[src/rtl/mdu_iterative.sv]
// RV32M multiply/divide, one bit per cycle: latency XLEN+1 (1 for div-by-zero/overflow).
// No backpressure on results; busy=1 ignores start, flush aborts at the next edge.
module mdu_iterative #(
    parameter int XLEN  = 32,
    parameter int TAG_W = 5
) (
    input  logic             clk,
    input  logic             reset,
    input  logic             start,
    input  logic [2:0]       funct3,
    input  logic [XLEN-1:0]  op_a,
    input  logic [XLEN-1:0]  op_b,
    input  logic [TAG_W-1:0] tag_in,
    input  logic             flush,
    output logic             busy,
    output logic             done,
    output logic [XLEN-1:0]  result,
    output logic [TAG_W-1:0] tag_out
);
    localparam int CW = $clog2(XLEN);
    localparam logic [XLEN-1:0] MOST_NEG = {1'b1, {(XLEN-1){1'b0}}};

    typedef enum logic [1:0] {IDLE, CALC, FIX} state_t;

    state_t            state;
    logic [2:0]        op;
    logic [CW-1:0]     cnt;
    logic [2*XLEN-1:0] acc;
    logic [XLEN-1:0]   divisor;
    logic              neg;
    logic [TAG_W-1:0]  tag;

    logic              a_signed, b_signed, sign_a, sign_b;
    logic [XLEN-1:0]   abs_a, abs_b;
    logic              div_zero, div_ovf;
    logic [XLEN-1:0]   fast_quo, fast_rem;

    always_comb begin
        a_signed = (funct3 == 3'b001) || (funct3 == 3'b010) ||
                   (funct3 == 3'b100) || (funct3 == 3'b110);
        b_signed = (funct3 == 3'b001) || (funct3 == 3'b100) || (funct3 == 3'b110);
        sign_a   = a_signed && op_a[XLEN-1];
        sign_b   = b_signed && op_b[XLEN-1];
        abs_a    = sign_a ? -op_a : op_a;
        abs_b    = sign_b ? -op_b : op_b;
        div_zero = funct3[2] && (op_b == '0);
        div_ovf  = funct3[2] && !funct3[0] && (op_a == MOST_NEG) && (op_b == '1);
        fast_quo = div_zero ? '1 : op_a;
        fast_rem = div_zero ? op_a : '0;
    end

    // Multiply and divide share acc: low half starts as |a|, high half as 0.
    logic [XLEN-1:0]   acc_hi, acc_lo;
    logic [XLEN:0]     mul_sum, trial;
    logic [2*XLEN-1:0] acc_mul, acc_div;

    always_comb begin
        acc_hi  = acc[2*XLEN-1:XLEN];
        acc_lo  = acc[XLEN-1:0];
        mul_sum = {1'b0, acc_hi} + (acc_lo[0] ? {1'b0, divisor} : {(XLEN+1){1'b0}});
        acc_mul = {mul_sum, acc_lo[XLEN-1:1]};
        // Partial remainder stays below divisor, so the dropped acc_hi MSB is always 0.
        trial   = {acc_hi, acc_lo[XLEN-1]} - {1'b0, divisor};
        acc_div = trial[XLEN] ? {acc_hi[XLEN-2:0], acc_lo, 1'b0}
                              : {trial[XLEN-1:0], acc_lo[XLEN-2:0], 1'b1};
    end

    logic [2*XLEN-1:0] prod;
    logic [XLEN-1:0]   quo, rem, fix_res;

    always_comb begin
        prod = neg ? -acc : acc;
        quo  = neg ? -acc_lo : acc_lo;
        rem  = neg ? -acc_hi : acc_hi;
        case (op)
            3'b000:                 fix_res = prod[XLEN-1:0];
            3'b001, 3'b010, 3'b011: fix_res = prod[2*XLEN-1:XLEN];
            3'b100, 3'b101:         fix_res = quo;
            default:                fix_res = rem;
        endcase
    end

    always_ff @(posedge clk or posedge reset) begin
        if (reset) begin
            state   <= IDLE;
            op      <= '0;
            cnt     <= '0;
            acc     <= '0;
            divisor <= '0;
            neg     <= 1'b0;
            tag     <= '0;
            busy    <= 1'b0;
            done    <= 1'b0;
            result  <= '0;
            tag_out <= '0;
        end else begin
            done <= 1'b0;
            if (flush) begin
                state <= IDLE;
                busy  <= 1'b0;
            end else begin
                case (state)
                    IDLE: begin
                        if (start) begin
                            op      <= funct3;
                            tag     <= tag_in;
                            divisor <= abs_b;
                            cnt     <= '0;
                            busy    <= 1'b1;
                            if (div_zero || div_ovf) begin
                                // Architectural results are final; no sign correction.
                                acc   <= {fast_rem, fast_quo};
                                neg   <= 1'b0;
                                state <= FIX;
                            end else begin
                                acc   <= {{XLEN{1'b0}}, abs_a};
                                neg   <= (funct3[2] && funct3[1]) ? sign_a : (sign_a ^ sign_b);
                                state <= CALC;
                            end
                        end
                    end
                    CALC: begin
                        acc <= op[2] ? acc_div : acc_mul;
                        cnt <= cnt + CW'(1);
                        if (cnt == CW'(XLEN-1)) begin
                            state <= FIX;
                        end
                    end
                    FIX: begin
                        result  <= fix_res;
                        tag_out <= tag;
                        done    <= 1'b1;
                        busy    <= 1'b0;
                        state   <= IDLE;
                    end
                    default: begin
                        state <= IDLE;
                        busy  <= 1'b0;
                    end
                endcase
            end
        end
    end
endmodule

[config.mk]
export PLATFORM = asap7
export DESIGN_NAME = mdu_iterative
export DESIGN_NICKNAME = d
export VERILOG_FILES = /design/src/rtl/mdu_iterative.sv
export SDC_FILE = /design/constraint.sdc
export NUM_CORES = 1
export LEC_CHECK = 0
export ABC_AREA = 1
export BUFFER_PORTS_ARGS = -buffer_cell BUFx2_ASAP7_75t_R
export CORE_UTILIZATION = 52
export CORNER = WC
export CTS_BUF_LIST = BUFx16f_ASAP7_75t_R
export CTS_CLUSTER_SIZE = 14
export DETAILED_ROUTE_END_ITERATION = 8
export MAX_ROUTING_LAYER = M5
export PLACE_DENSITY = 0.76
export SYNTH_ARGS = -nofsm -noshare
export SYNTH_HDL_FRONTEND = slang
export SYNTH_SLANG_ARGS = --single-unit
[constraint.sdc]
# times in ps, capacitances in fF
create_clock -name clk -period 1631 [get_ports clk]
set_input_delay 489.3 -clock clk [delete_from_list [all_inputs] [get_ports clk]]
set_output_delay 489.3 -clock clk [all_outputs]
set_load 10 [all_outputs]
After elaboration in Yosys (flattened, before gate mapping)
Cells that the tools add are included.

operators by class
  divide/modulo/power cells = 0
  order comparisons = 0
  shift operators = 0
  eq/ne operators = 18
  add/sub/neg operators = 8
  mux-type cells = 28
  reductions and logical operators = 25
  bitwise operators = 2
  multiply operators = 0

operator list
  cell                  count
  $mux 64               5
  $mux 32               7
  $neg 32->32           4
  $pmux 64 s2           1
  $pmux 32 s3           1
  $eq 32x32->1 const B  2
  $neg 64->64           1
  $add 32x32->33        1
  $sub 33x32->33        1
  $logic_not 32->1      1
  $eq 3x3->1 const B    4
  $pmux 5 s2            1
  $eq 3x2->1 const B    3
  $mux 2                4
  $logic_and 1x1->1     7
  $eq 3x1->1 const B    2
  $logic_or 1x1->1      6
  $mux 1                6
  $ne 3x3->1 const B    2
  $reduce_and 2->1      3
  $reduce_and 3->1      2
  $add 5x1->5 const B   1
  $eq 5x5->1 const B    1
  $mux 5                1
  other kinds (13)      14

word-level totals
  bits of input ports = 76
  output and inout bits = 39
  bits in read-only memories = 0
  memories kept = 0
  RAM bits = 0
  register bits after elaboration = 151
  bits in latches = 0

Logic depth before layout (Yosys ltp)
Gate-level depths: netlist of run 1.

  word-level depth = 9
  mapped depth = 17
  depth with buffers taken out = 15

Least setup slack after synthesis of run 1
OpenSTA, ideal clock, no wires.

  path type = input port to flip-flop
  from = input op_a[1]
  to = register state[1]
  setup slack = 672.6 ps
  setup time = 35.7 ps
  required time = 1595.3 ps
  buffers on the path = 0
  stages = 12
  data arrival time = 922.7 ps
  cells stage by stage = INVx1 -> AND3x1 -> AND4x2 -> NAND3x1 -> NOR2x1 -> NAND2x1 -> INVx1 -> NAND2x1 -> OAI22x1 -> INVx1 -> NAND2x1 -> AND3x1

between the ends
  longest elaborated chain between the ends = 8

RTL lines
  element                         line  source
  start: declaration              11    input logic [XLEN-1:0] op_a,
  $eq 32x32->1                    47    div_ovf = funct3[2] && !funct3[0] && (op_a == MOST_NEG) && (op_b == '1);
  $logic_and 1x1->1 (2 in a row)  47
  $logic_or 1x1->1                110   if (div_zero || div_ovf) begin
  $mux 2                          110
  $mux 2                          104   if (start) begin
  $pmux 2 s2                      102   case (state)
  $mux 2                          98    if (flush) begin
  end signal: assignment          99    state <= IDLE;
  end signal: assignment          114   state <= FIX;
  end signal: assignment          118   state <= CALC;
  end: declaration                25    state_t state;

No other way between the ends. The select of a mux whose other input is x is not followed.
A chain may end at the register's enable or synchronous reset.

Worst setup path in the final report of run 1
  from = input op_b[1]
  to = register acc[8]

between the ends
  longest elaborated chain between the ends = 6
  elaborated cells between the ends (all ways) = 9
  those cells by class = eq/ne (1); mux (4); reduce/logical (4)

RTL lines
  element                                                  line     source
  start: declaration                                       12       input logic [XLEN-1:0] op_b,
  $logic_not 32->1 / $eq 32x32->1 (equally long branches)  46, 47
  $logic_and 1x1->1 (on tied branches)                     46, 47
  $mux 32 / $logic_or 1x1->1 (equally long branches)       48, 110
  $mux 64 (*)                                              110
  $mux 64 (*)                                              104
  $pmux 64 s2 (*)                                          102
  end signal: assignment                                   112      acc <= {fast_rem, fast_quo};
  end signal: assignment                                   116      acc <= {{XLEN{1'b0}}, abs_a};
  end signal: assignment                                   123      acc <= op[2] ? acc_div : acc_mul;
  end: declaration                                         28       logic [2*XLEN-1:0] acc;

Every way passes the cells marked *; elsewhere a longest branch is shown, timed or not. The select of a mux whose other input is x is not followed.

==> results.sh, run 1 <==
export IMPL_final_common_cell="NOR2x1"
export IMPL_io_pins=115
export IMPL_post_route_drc_count=0
export IMPL_cts_clk_slew_worst_paths_ps=18
export IMPL_syn_inst=2809
export IMPL_final_cells=3167
export IMPL_cp_slowest_cell="AND2x4"
export IMPL_ys_ff_latch=151
export IMPL_place_congestion=0.734
export IMPL_grt_ovfl_total=0
export IMPL_cts_root_buf="BUFx16f"
export IMPL_criticalPathCategory="input pin to register"
export IMPL_coreArea_um2=592
export IMPL_drt_iter0_drc=517
export IMPL_irDropWorstVdd_v=0.00177
export IMPL_dr_pass1_iters=5
export IMPL_crit_arrival_ps=1058
export IMPL_max_clock_freq_mhz=982
export IMPL_synth_distinct_cells=45
export IMPL_n_antenna_cell=0
export IMPL_fin_crit_ps=1019
export IMPL_post_drt_wl_per_cell_um=2.75
export IMPL_grt_pass1_vias=22200
export IMPL_hold_violations=0
export IMPL_n_fill_cell=3137
export IMPL_power_density_mw_per_mm2=4760
export IMPL_antenna_left=0
export IMPL_yosys_warnings=1
export IMPL_tightest_slew_ps=281
export IMPL_grt_max_degree=69
export IMPL_crit_path_frequent_cell="NAND2x2"
export IMPL_critPathMaxStageDelay_ps=92
export IMPL_clock_tree_buffer_depth=2
export IMPL_worstHoldPathType="register to register"
export IMPL_cts_tree="built"
export IMPL_vias_per_cell=7.94
export IMPL_post_dp_hpwl_mm=7.21
export IMPL_io_buffer_count=114
export IMPL_p_leak_nw=3110
export IMPL_vias=25100
export IMPL_tns_ps=0
export IMPL_insertion_delay_ps=89
export IMPL_cts_buffers=17
export IMPL_drive_gt1_share_pct=21.6
export IMPL_final_setup_viol_count=0
export IMPL_hold_buffers=0
export IMPL_die_w_um=26.4
export IMPL_finalCritPeriodShare_pct=62.4
export IMPL_dieArea_um2=696
export IMPL_avgSynthCellArea_um2=0.110
export IMPL_cp_required_ps=1671
export IMPL_postCtsSetupBuffers=0
export IMPL_yosysSeqAreaShare_pct=18.5
export IMPL_fp_dieH_um=26.4
export IMPL_cts_resized=0
export IMPL_place_inst=3136
export IMPL_clock_sinks=151
export IMPL_worst_setup_path_start_kind="input pin"
export IMPL_crit_fanout=33
export IMPL_rows=90
export IMPL_rsz0062_at_grt="false"
export IMPL_syn_to_final_growth_pct=5.53
export IMPL_synth_area_um2=309
export IMPL_layout_common_cells="404 x NOR2x1, 383 x INVx1, 298 x NAND2x1"
export IMPL_relSlewSlack_pct=12.1
export IMPL_end_kind="register"
export IMPL_status="finished clean"
export IMPL_final_nets=3053
export IMPL_synthFlopType="DFFASRHQNx1"
export IMPL_crit_chain="BUFx2, NOR2x1, AND3x1, AND3x2, AND2x4, NAND2x2, NOR3x1, NAND2x2, NOR2x2, NAND2x2, AND2x4, AOI22x1"
export IMPL_grt_pass1_wl_mm=12.7
export IMPL_wl_mm=8.71
export IMPL_start_util_pct=52.3
export IMPL_drv_cap=0
export IMPL_final_setup_skew_ps=12.3
export IMPL_htreeDepth=4
export IMPL_ys_async_sr_fraction_pct=100
export IMPL_slew_viol_final=0
export IMPL_track_usage_pct=19.2
[metrics by stage]
stage                     instance area [µm²]  utilization [%]  hold slack [ps]  setup WS, ps  total power, mW
after floorplan                           316                -             79.6           420             1.29
after global placement                    320             54.0             84.1           553             1.42
after detailed placement                  320             54.0             84.9           539             1.43
after CTS                                 326             55.1             84.8           631             1.53
after global routing                      326             55.1             86.7           603             1.60
final                                     326             55.1             85.2           612             1.55
[layout make-up]
class	count	area, µm²	area share [%]
well taps	180	5.25	1.61
flip-flops and latches	151	57.2	17.5
inverters	414	18.7	5.74
tie cells	151	6.60	2.02
clock inverters	14	1.30	0.398
multi-input cells	2101	221	67.8
repair buffers	139	10.4	3.19
clock buffers	17	5.45	1.67
[worst paths after layout]
| kind | cells past startpoint | slack, ps | endpoint | startpoint |
|---|---|---|---|---|
| max | 12 | 612 | acc[8] | op_b[1] |
| min | 1 | 85 | result[1] | result[1] |
| max in group asynchronous | 3 | 978 | divisor[25] | reset |
| min in group asynchronous | 2 | 435 | done | reset |
| min reg2reg | 1 | 85 | result[1] | result[1] |
| max reg2reg | 16 | 651 | acc[56] | acc[31] |
[critical path, delay by kind of cell]
| kind | cells | cell delay (ps) |
|---|---|---|
| AOI/OAI and AO/OA | 1 | 34 |
| and+or+nand+nor | 10 | 489 |
| buffers and inverters | 1 | 32 |
[sequential cells by signal (all words and copies together) (netlist names)]
| register | count |
|---|---|
| neg | 1 |
| result | 32 |
| busy | 1 |
| op | 3 |
| tag_out | 5 |
| cnt | 5 |
| acc | 64 |
| state | 2 |
| divisor | 32 |
| done | 1 |
| tag | 5 |
[power by group]
part | internal, mW | switching [mW] | total, mW
Sequential | 0.149 | 0.0877 | 0.237
Clock | 0.0587 | 0.0398 | 0.0986
Combinational | 0.467 | 0.749 | 1.22
Total | 0.675 | 0.877 | 1.55
[metal layers]
| layer | global-route usage, % | wire [µm] | vias to the layer above | part of all wire, % |
|---|---|---|---|---|
| M5 | 3.88 | 313 | 0 | 3.6 |
| M3 | 29.1 | 4150 | 2128 | 48 |
| M4 | 5.04 | 1270 | 194 | 15 |
| M6 | - | 0 | 0 | 0 |
| M7 | - | 0 | - | 0 |
| M1 | - | - | 9262 | - |
| M2 | 34.1 | 2980 | 13600 | 34 |
[synth_stat cells, types with 3 or more instances]
cell type | count | area (µm²)
AND2x2 | 91 | 7.96
AND2x4 | 3 | 0.437
AND3x1 | 89 | 7.79
AND4x1 | 29 | 2.96
AND5x1 | 4 | 0.467
AO21x1 | 202 | 17.7
AOI211x1 | 5 | 0.875
AOI21x1 | 265 | 30.9
AOI221x1 | 5 | 1.02
AOI22x1 | 32 | 4.67
BUFx2 | 100 | 7.29
BUFx3 | 22 | 1.92
BUFx4 | 4 | 0.408
BUFx4f | 7 | 0.816
BUFx6f | 6 | 0.875
DFFASRHQNx1 | 151 | 57.2
INVx1 | 387 | 16.9
INVx2 | 24 | 1.40
INVx4 | 3 | 0.262
NAND2x1 | 298 | 26.1
NAND2x2 | 29 | 4.23
NAND3x1 | 20 | 3.21
NOR2x1 | 404 | 35.3
NOR2x2 | 7 | 1.02
NOR3x1 | 8 | 1.28
OA211x2 | 5 | 0.583
OA21x2 | 136 | 13.9
OAI21x1 | 235 | 27.4
OAI22x1 | 6 | 0.875
OR2x2 | 6 | 0.525
OR3x1 | 39 | 3.41
OR4x1 | 10 | 1.02
XNOR2x2 | 21 | 3.37
XOR2x2 | 140 | 22.5
[cells by family (layout without fill, tap and decap cells)]
| kind of cell | Yosys count | count (layout) | share of synthesized area, % |
|---|---|---|---|
| other | 1 | 151 | 0.0141 |
| and+or+nand+nor | 1040 | 1040 | 31.1 |
| DFF | 151 | 151 | 18.5 |
| xor gates and xnor gates | 163 | 163 | 8.46 |
| adders and majority gates | 3 | 3 | 0.174 |
| buffers and inverters | 556 | 584 | 9.91 |
| AOI/OAI and AO/OA | 895 | 895 | 31.8 |
No activity file was read; power rests on OpenSTA's default activity.
==> run 2, diff against run 1 <==
==> constraint.sdc (replaced) <==
# times in ps, capacitances in fF
create_clock -name clk -period 950 [get_ports clk]
set_input_delay 285 -clock clk [delete_from_list [all_inputs] [get_ports clk]]
set_output_delay 285 -clock clk [all_outputs]
set_load 10 [all_outputs]
==> results.sh, run 2 (synthesis results as in run 1) <==
export IMPL_layout_common_cells="404 x NOR2x1, 381 x INVx1, 298 x NAND2x1"
export IMPL_post_dp_hpwl_mm=7.22
export IMPL_final_setup_viol_count=0
export IMPL_postCtsSetupBuffers=0
export IMPL_layout_setup_ws_ps=105
export IMPL_relSlewSlack_pct=12.2
export IMPL_power_density_mw_per_mm2=8160
export IMPL_grt_max_degree=64
export IMPL_criticalPathCategory="register to register"
export IMPL_p_leak_nw=3150
export IMPL_crit_fanout=21
export IMPL_crit_path_frequent_cell="OAI21x1"
export IMPL_dieArea_um2=696
export IMPL_status="finished clean"
export IMPL_htreeDepth=4
export IMPL_drv_cap=0
export IMPL_n_antenna_cell=0
export IMPL_wl_mm=8.78
export IMPL_tns_ps=0
export IMPL_grtUsagem3_pct=29.7
export IMPL_fin_crit_ps=845
export IMPL_grt_ovfl_total=0
export IMPL_io_pins=115
export IMPL_post_place_ws_ps=92.3
export IMPL_hold_violations=0
export IMPL_vias=25400
export IMPL_antenna_left=0
export IMPL_cp_required_ps=1002
export IMPL_tightest_slew_ps=281
export IMPL_hold_buffers=0
export IMPL_final_setup_skew_ps=10.3
export IMPL_place_congestion=0.753
export IMPL_final_common_cell="NOR2x1"
export IMPL_clock_tree_buffer_depth=2
export IMPL_slew_viol_final=0
export IMPL_insertion_delay_ps=92
export IMPL_end_kind="register"
export IMPL_dr_pass1_iters=4
export IMPL_cts_tree="built"
export IMPL_rows=90
export IMPL_final_nets=3067
export IMPL_grt_use_m4_pct=6.01
export IMPL_track_usage_pct=19.6
export IMPL_max_clock_freq_mhz=1180
export IMPL_worst_setup_path_start_kind="register"
export IMPL_worstHoldPathType="register to register"
export IMPL_finalPower_mw=2.70
export IMPL_syn_to_final_growth_pct=6.85
export IMPL_irDropWorstVdd_v=0.00256
export IMPL_start_util_pct=52.3
export IMPL_coreArea_um2=592
export IMPL_crit_chain="INVx1, NOR2x1, FAx1, INVx1, NOR2x1, OAI21x1, OAI21x1, NAND2x1, AOI21x1, OAI21x1, NAND2x2, BUFx6f, NAND2x1, AOI21x1, OAI21x1, AOI21x1"
export IMPL_cts_clk_slew_worst_paths_ps=20
export IMPL_rsz0062_at_grt="false"
export IMPL_post_drt_wl_per_cell_um=2.76
export IMPL_drt_iter0_drc=485
export IMPL_grt_pass1_vias=22600
export IMPL_vias_per_cell=7.98
export IMPL_crit_arrival_ps=896
export IMPL_drive_gt1_share_pct=22.0
export IMPL_critPathMaxStageDelay_ps=113
export IMPL_fp_dieH_um=26.4
export IMPL_post_route_drc_count=0
export IMPL_cp_slowest_cell="DFFASRHQNx1"
export IMPL_top_register="acc"
export IMPL_cts_buffers=17
export IMPL_clock_sinks=151
export IMPL_io_buffer_count=114
export IMPL_cts_resized=0
export IMPL_utilization_pct=55.8
export IMPL_die_w_um=26.4
export IMPL_largest_registers="acc x64, divisor x32, result x32"
export IMPL_crit_family="simple AND/OR/NAND/NOR gates"
export IMPL_use_m2_pct=34.3
export IMPL_grt_busiest_layer="M2"
export IMPL_largest_register_ffs=64
export IMPL_cts_root_buf="BUFx16f"
export IMPL_critPathBufInv=3
export IMPL_finalCritPeriodShare_pct=88.9
export IMPL_grt_pass1_wl_mm=13.0
[run 2: cell count changes in the layout (fill, tap and decap cells not counted), sizes merged]
| cell | before | now |
|---|---|---|
| INV | 427 | 418 |
| BUF | 156 | 170 |
| CKINVDC | 1 | 11 |
[run 2: per-layer routing]
layer,wire length (µm),vias up
M3,4190,2107
M4,1320,188
M1,-,9293
M7,0,-
M6,0,0
M5,274,0
M2,2990,13800
[run 2: power breakdown]
part	total, mW	internal (mW)	switching (mW)	leakage [nW]
sequential	0.404	0.256	0.147	365
combinational	2.10	0.803	1.30	2630
clock	0.193	0.108	0.0849	157
[run 2: worst paths after layout]
kind | depth (start not counted) | to | slack, ps | from
worst max-delay path | 16 | acc[54] | 105 | acc[31]
worst min-delay path | 1 | result[5] | 83 | result[5]
worst max register to register | 16 | acc[54] | 105 | acc[31]
worst min register to register | 1 | result[5] | 83 | result[5]
max in group asynchronous | 3 | state[1] | 534 | reset
min in group asynchronous | 2 | done | 219 | reset
[run 2: final cells by class]
class	instances	area (µm²)
fillers	3062	261
multi-input cells	2101	221
flip-flops and latches	151	57.2
inverters	414	18.8
repair buffers	153	11.6
tie cells	151	6.60
clock buffers	17	5.45
well taps	180	5.25
clock inverters	15	4.16
[run 2: through the flow]
step | cell area [µm²] | instances | hold WS, ps
final | 330 | 3182 | 83.4
after global routing | 330 | 3182 | 87.3
after CTS | 330 | 3182 | 83.6
after detailed placement | 321 | 3150 | 83.9
after global placement | 321 | 3150 | 84.2
after floorplan | 316 | 2959 | 79.6
==> run 3, diff against run 2 <==
--- a/config.mk
+++ b/config.mk
@@ -7,6 +7,7 @@
 export LEC_CHECK = 0
 export ABC_AREA = 1
 export BUFFER_PORTS_ARGS = -buffer_cell BUFx2_ASAP7_75t_R
+export CORE_MARGIN = 0.5
 export CORE_UTILIZATION = 52
 export CORNER = WC
 export CTS_BUF_LIST = BUFx16f_ASAP7_75t_R
@@ -14,6 +15,7 @@
 export DETAILED_ROUTE_END_ITERATION = 8
 export MAX_ROUTING_LAYER = M5
 export PLACE_DENSITY = 0.76
+export RECOVER_POWER = 50
 export SYNTH_ARGS = -nofsm -noshare
 export SYNTH_HDL_FRONTEND = slang
 export SYNTH_SLANG_ARGS = --single-unit
==> results.sh, run 3 (synthesis results as in run 1) <==
export IMPL_drt_iter0_drc=571
export IMPL_grt_max_degree=74
export IMPL_holdCritStartpoint="result[9]"
export IMPL_final_nets=3062
export IMPL_final_cells=3177
export IMPL_clock_sinks=151
export IMPL_layout_common_cells="404 x NOR2x1, 381 x INVx1, 298 x NAND2x1"
export IMPL_vias=25300
export IMPL_criticalPathCategory="register to register"
export IMPL_setup_worst_path_start="acc[31]"
export IMPL_postCtsSetupBuffers=0
export IMPL_slew_viol_final=129
export IMPL_fin_crit_ps=839
export IMPL_p_int_mw=1.17
export IMPL_crit_fanout=14
export IMPL_pwr_share_comb_pct=77.8
export IMPL_cts_clk_slew_worst_paths_ps=21
export IMPL_p_sw_mw=1.52
export IMPL_dr_pass1_iters=4
export IMPL_tns_ps=0
export IMPL_irDropWorstVdd_v=0.00277
export IMPL_grt_ovfl_total=0
export IMPL_grt_pass1_wl_mm=12.8
export IMPL_grt_pass1_vias=22500
export IMPL_drv_cap=0
export IMPL_coreArea_um2=590
export IMPL_power_density_mw_per_mm2=8190
export IMPL_post_route_drc_count=0
export IMPL_hold_violations=0
export IMPL_r2r_start="acc[31]"
export IMPL_htreeDepth=4
export IMPL_io_buffer_count=114
export IMPL_rsz0062_at_grt="false"
export IMPL_insertion_delay_ps=91
export IMPL_fp_dieH_um=25.4
export IMPL_cts_tree="built"
export IMPL_largest_registers="acc x64, divisor x32, result x32"
export IMPL_worst_setup_path_start_kind="register"
export IMPL_n_antenna_cell=0
export IMPL_placed_area_um2=320
export IMPL_tightest_slew_ps=520
export IMPL_pwr_share_clk_pct=6.9
export IMPL_end_kind="register"
export IMPL_clock_tree_buffer_depth=2
export IMPL_top_register="acc"
export IMPL_place_congestion=0.751
export IMPL_io_pins=115
export IMPL_final_setup_skew_ps=12.5
export IMPL_die_w_um=25.4
export IMPL_post_dp_hpwl_mm=7.10
export IMPL_hold_buffers=0
export IMPL_largest_register_ffs=64
export IMPL_relSlewSlack_pct=-62.4
export IMPL_drive_gt1_share_pct=21.9
export IMPL_wl_mm=8.65
export IMPL_cts_buffers=17
export IMPL_cp_required_ps=999
export IMPL_utilization_pct=55.7
export IMPL_post_drt_wl_per_cell_um=2.72
export IMPL_antenna_left=0
export IMPL_stdcell_area_um2=329
export IMPL_final_setup_viol_count=0
export IMPL_dieArea_um2=644
export IMPL_status="complete, but fails checks"
export IMPL_start_util_pct=52.4
export IMPL_seq_power_share_pct=15.3
export IMPL_final_common_cell="NOR2x1"
export IMPL_syn_to_final_growth_pct=6.37
export IMPL_n_fill_cell=3129
export IMPL_finalCritPeriodShare_pct=88.4
export IMPL_track_usage_pct=20.9
export IMPL_whs_ps=85.4
export IMPL_vias_per_cell=7.98
export IMPL_cts_root_buf="BUFx16f"
export IMPL_p_leak_nw=3130
export IMPL_place_inst=3145
export IMPL_swShare_pct=56.5
export IMPL_max_clock_freq_mhz=1190
export IMPL_crit_arrival_ps=888
export IMPL_cts_resized=0
export IMPL_violations="slew limit"
export IMPL_rows=90
export IMPL_worstHoldPathType="register to register"
## run 3: changes by cell type in the layout (fill, tap and decap cells not counted), sizes merged
cell	delta
BUF	-5
CKINVDC	-4
INV	+4
## run 3: final cells by class
class                   count  area (µm²)  share of cell area, %
clock inverters            15        3.18                  0.966
tie cells                 151        6.60                   2.01
flip-flops and latches    151        57.2                   17.4
clock buffers              17        5.45                   1.66
repair buffers            148        11.1                   3.39
well taps                 180        5.25                   1.60
inverters                 414        18.8                   5.70
multi-input cells        2101         221                   67.3
## run 3: final timing paths
| path | cells after the start | slack [ps] | end |
|---|---|---|---|
| worst max-delay path | 16 | 111 | acc[54] |
| worst min-delay path | 1 | 85 | result[9] |
| worst max register to register | 16 | 111 | acc[54] |
| worst min register to register | 1 | 85 | result[9] |
| max in group asynchronous | 3 | 395 | divisor[30] |
| min in group asynchronous | 2 | 229 | done |
## run 3: per-stage QoR
stage          power, mW  setup WS, ps
2_1_floorplan       2.21           196
3_3_place_gp        2.44           112
3_5_place_dp        2.46          97.5
4_1_cts             2.65           126
5_1_grt             2.77          91.2
6_report            2.69           111
## run 3: worst max-delay path, stage by stage, from the launching register on
cell,delay [ps]
DFFASRHQNx1,115
INVx1,82
NOR2x1,60
FAx1,62
INVx1,41
NOR2x1,25
OAI21x1,24
OAI21x1,43
NAND2x1,24
AOI21x1,22
OAI21x1,33
NAND2x2,75
BUFx6f,72
NAND2x1,25
AOI21x1,26
OAI21x1,27
AOI21x1,26
## run 3: power groups by stage
stage | logic, mW | registers [mW] | clock network [mW]
floorplan | 1.90 | 0.310 | 0
global placement | 2.03 | 0.405 | 0
CTS | 2.06 | 0.404 | 0.187
finish | 2.10 | 0.412 | 0.186
global route | 2.16 | 0.412 | 0.193
detailed placement | 2.05 | 0.407 | 0
## run 3: layer usage
metal	vias up	global-route usage, %	part of all wire, %	wire length, µm
M4	229	5.87	14	1240
M5	0	2.84	2.6	226
M2	13700	37.6	35	3020
M3	2153	32.1	48	4160
M7	-	-	0	0
M1	9282	-	-	-
M6	0	-	0	0
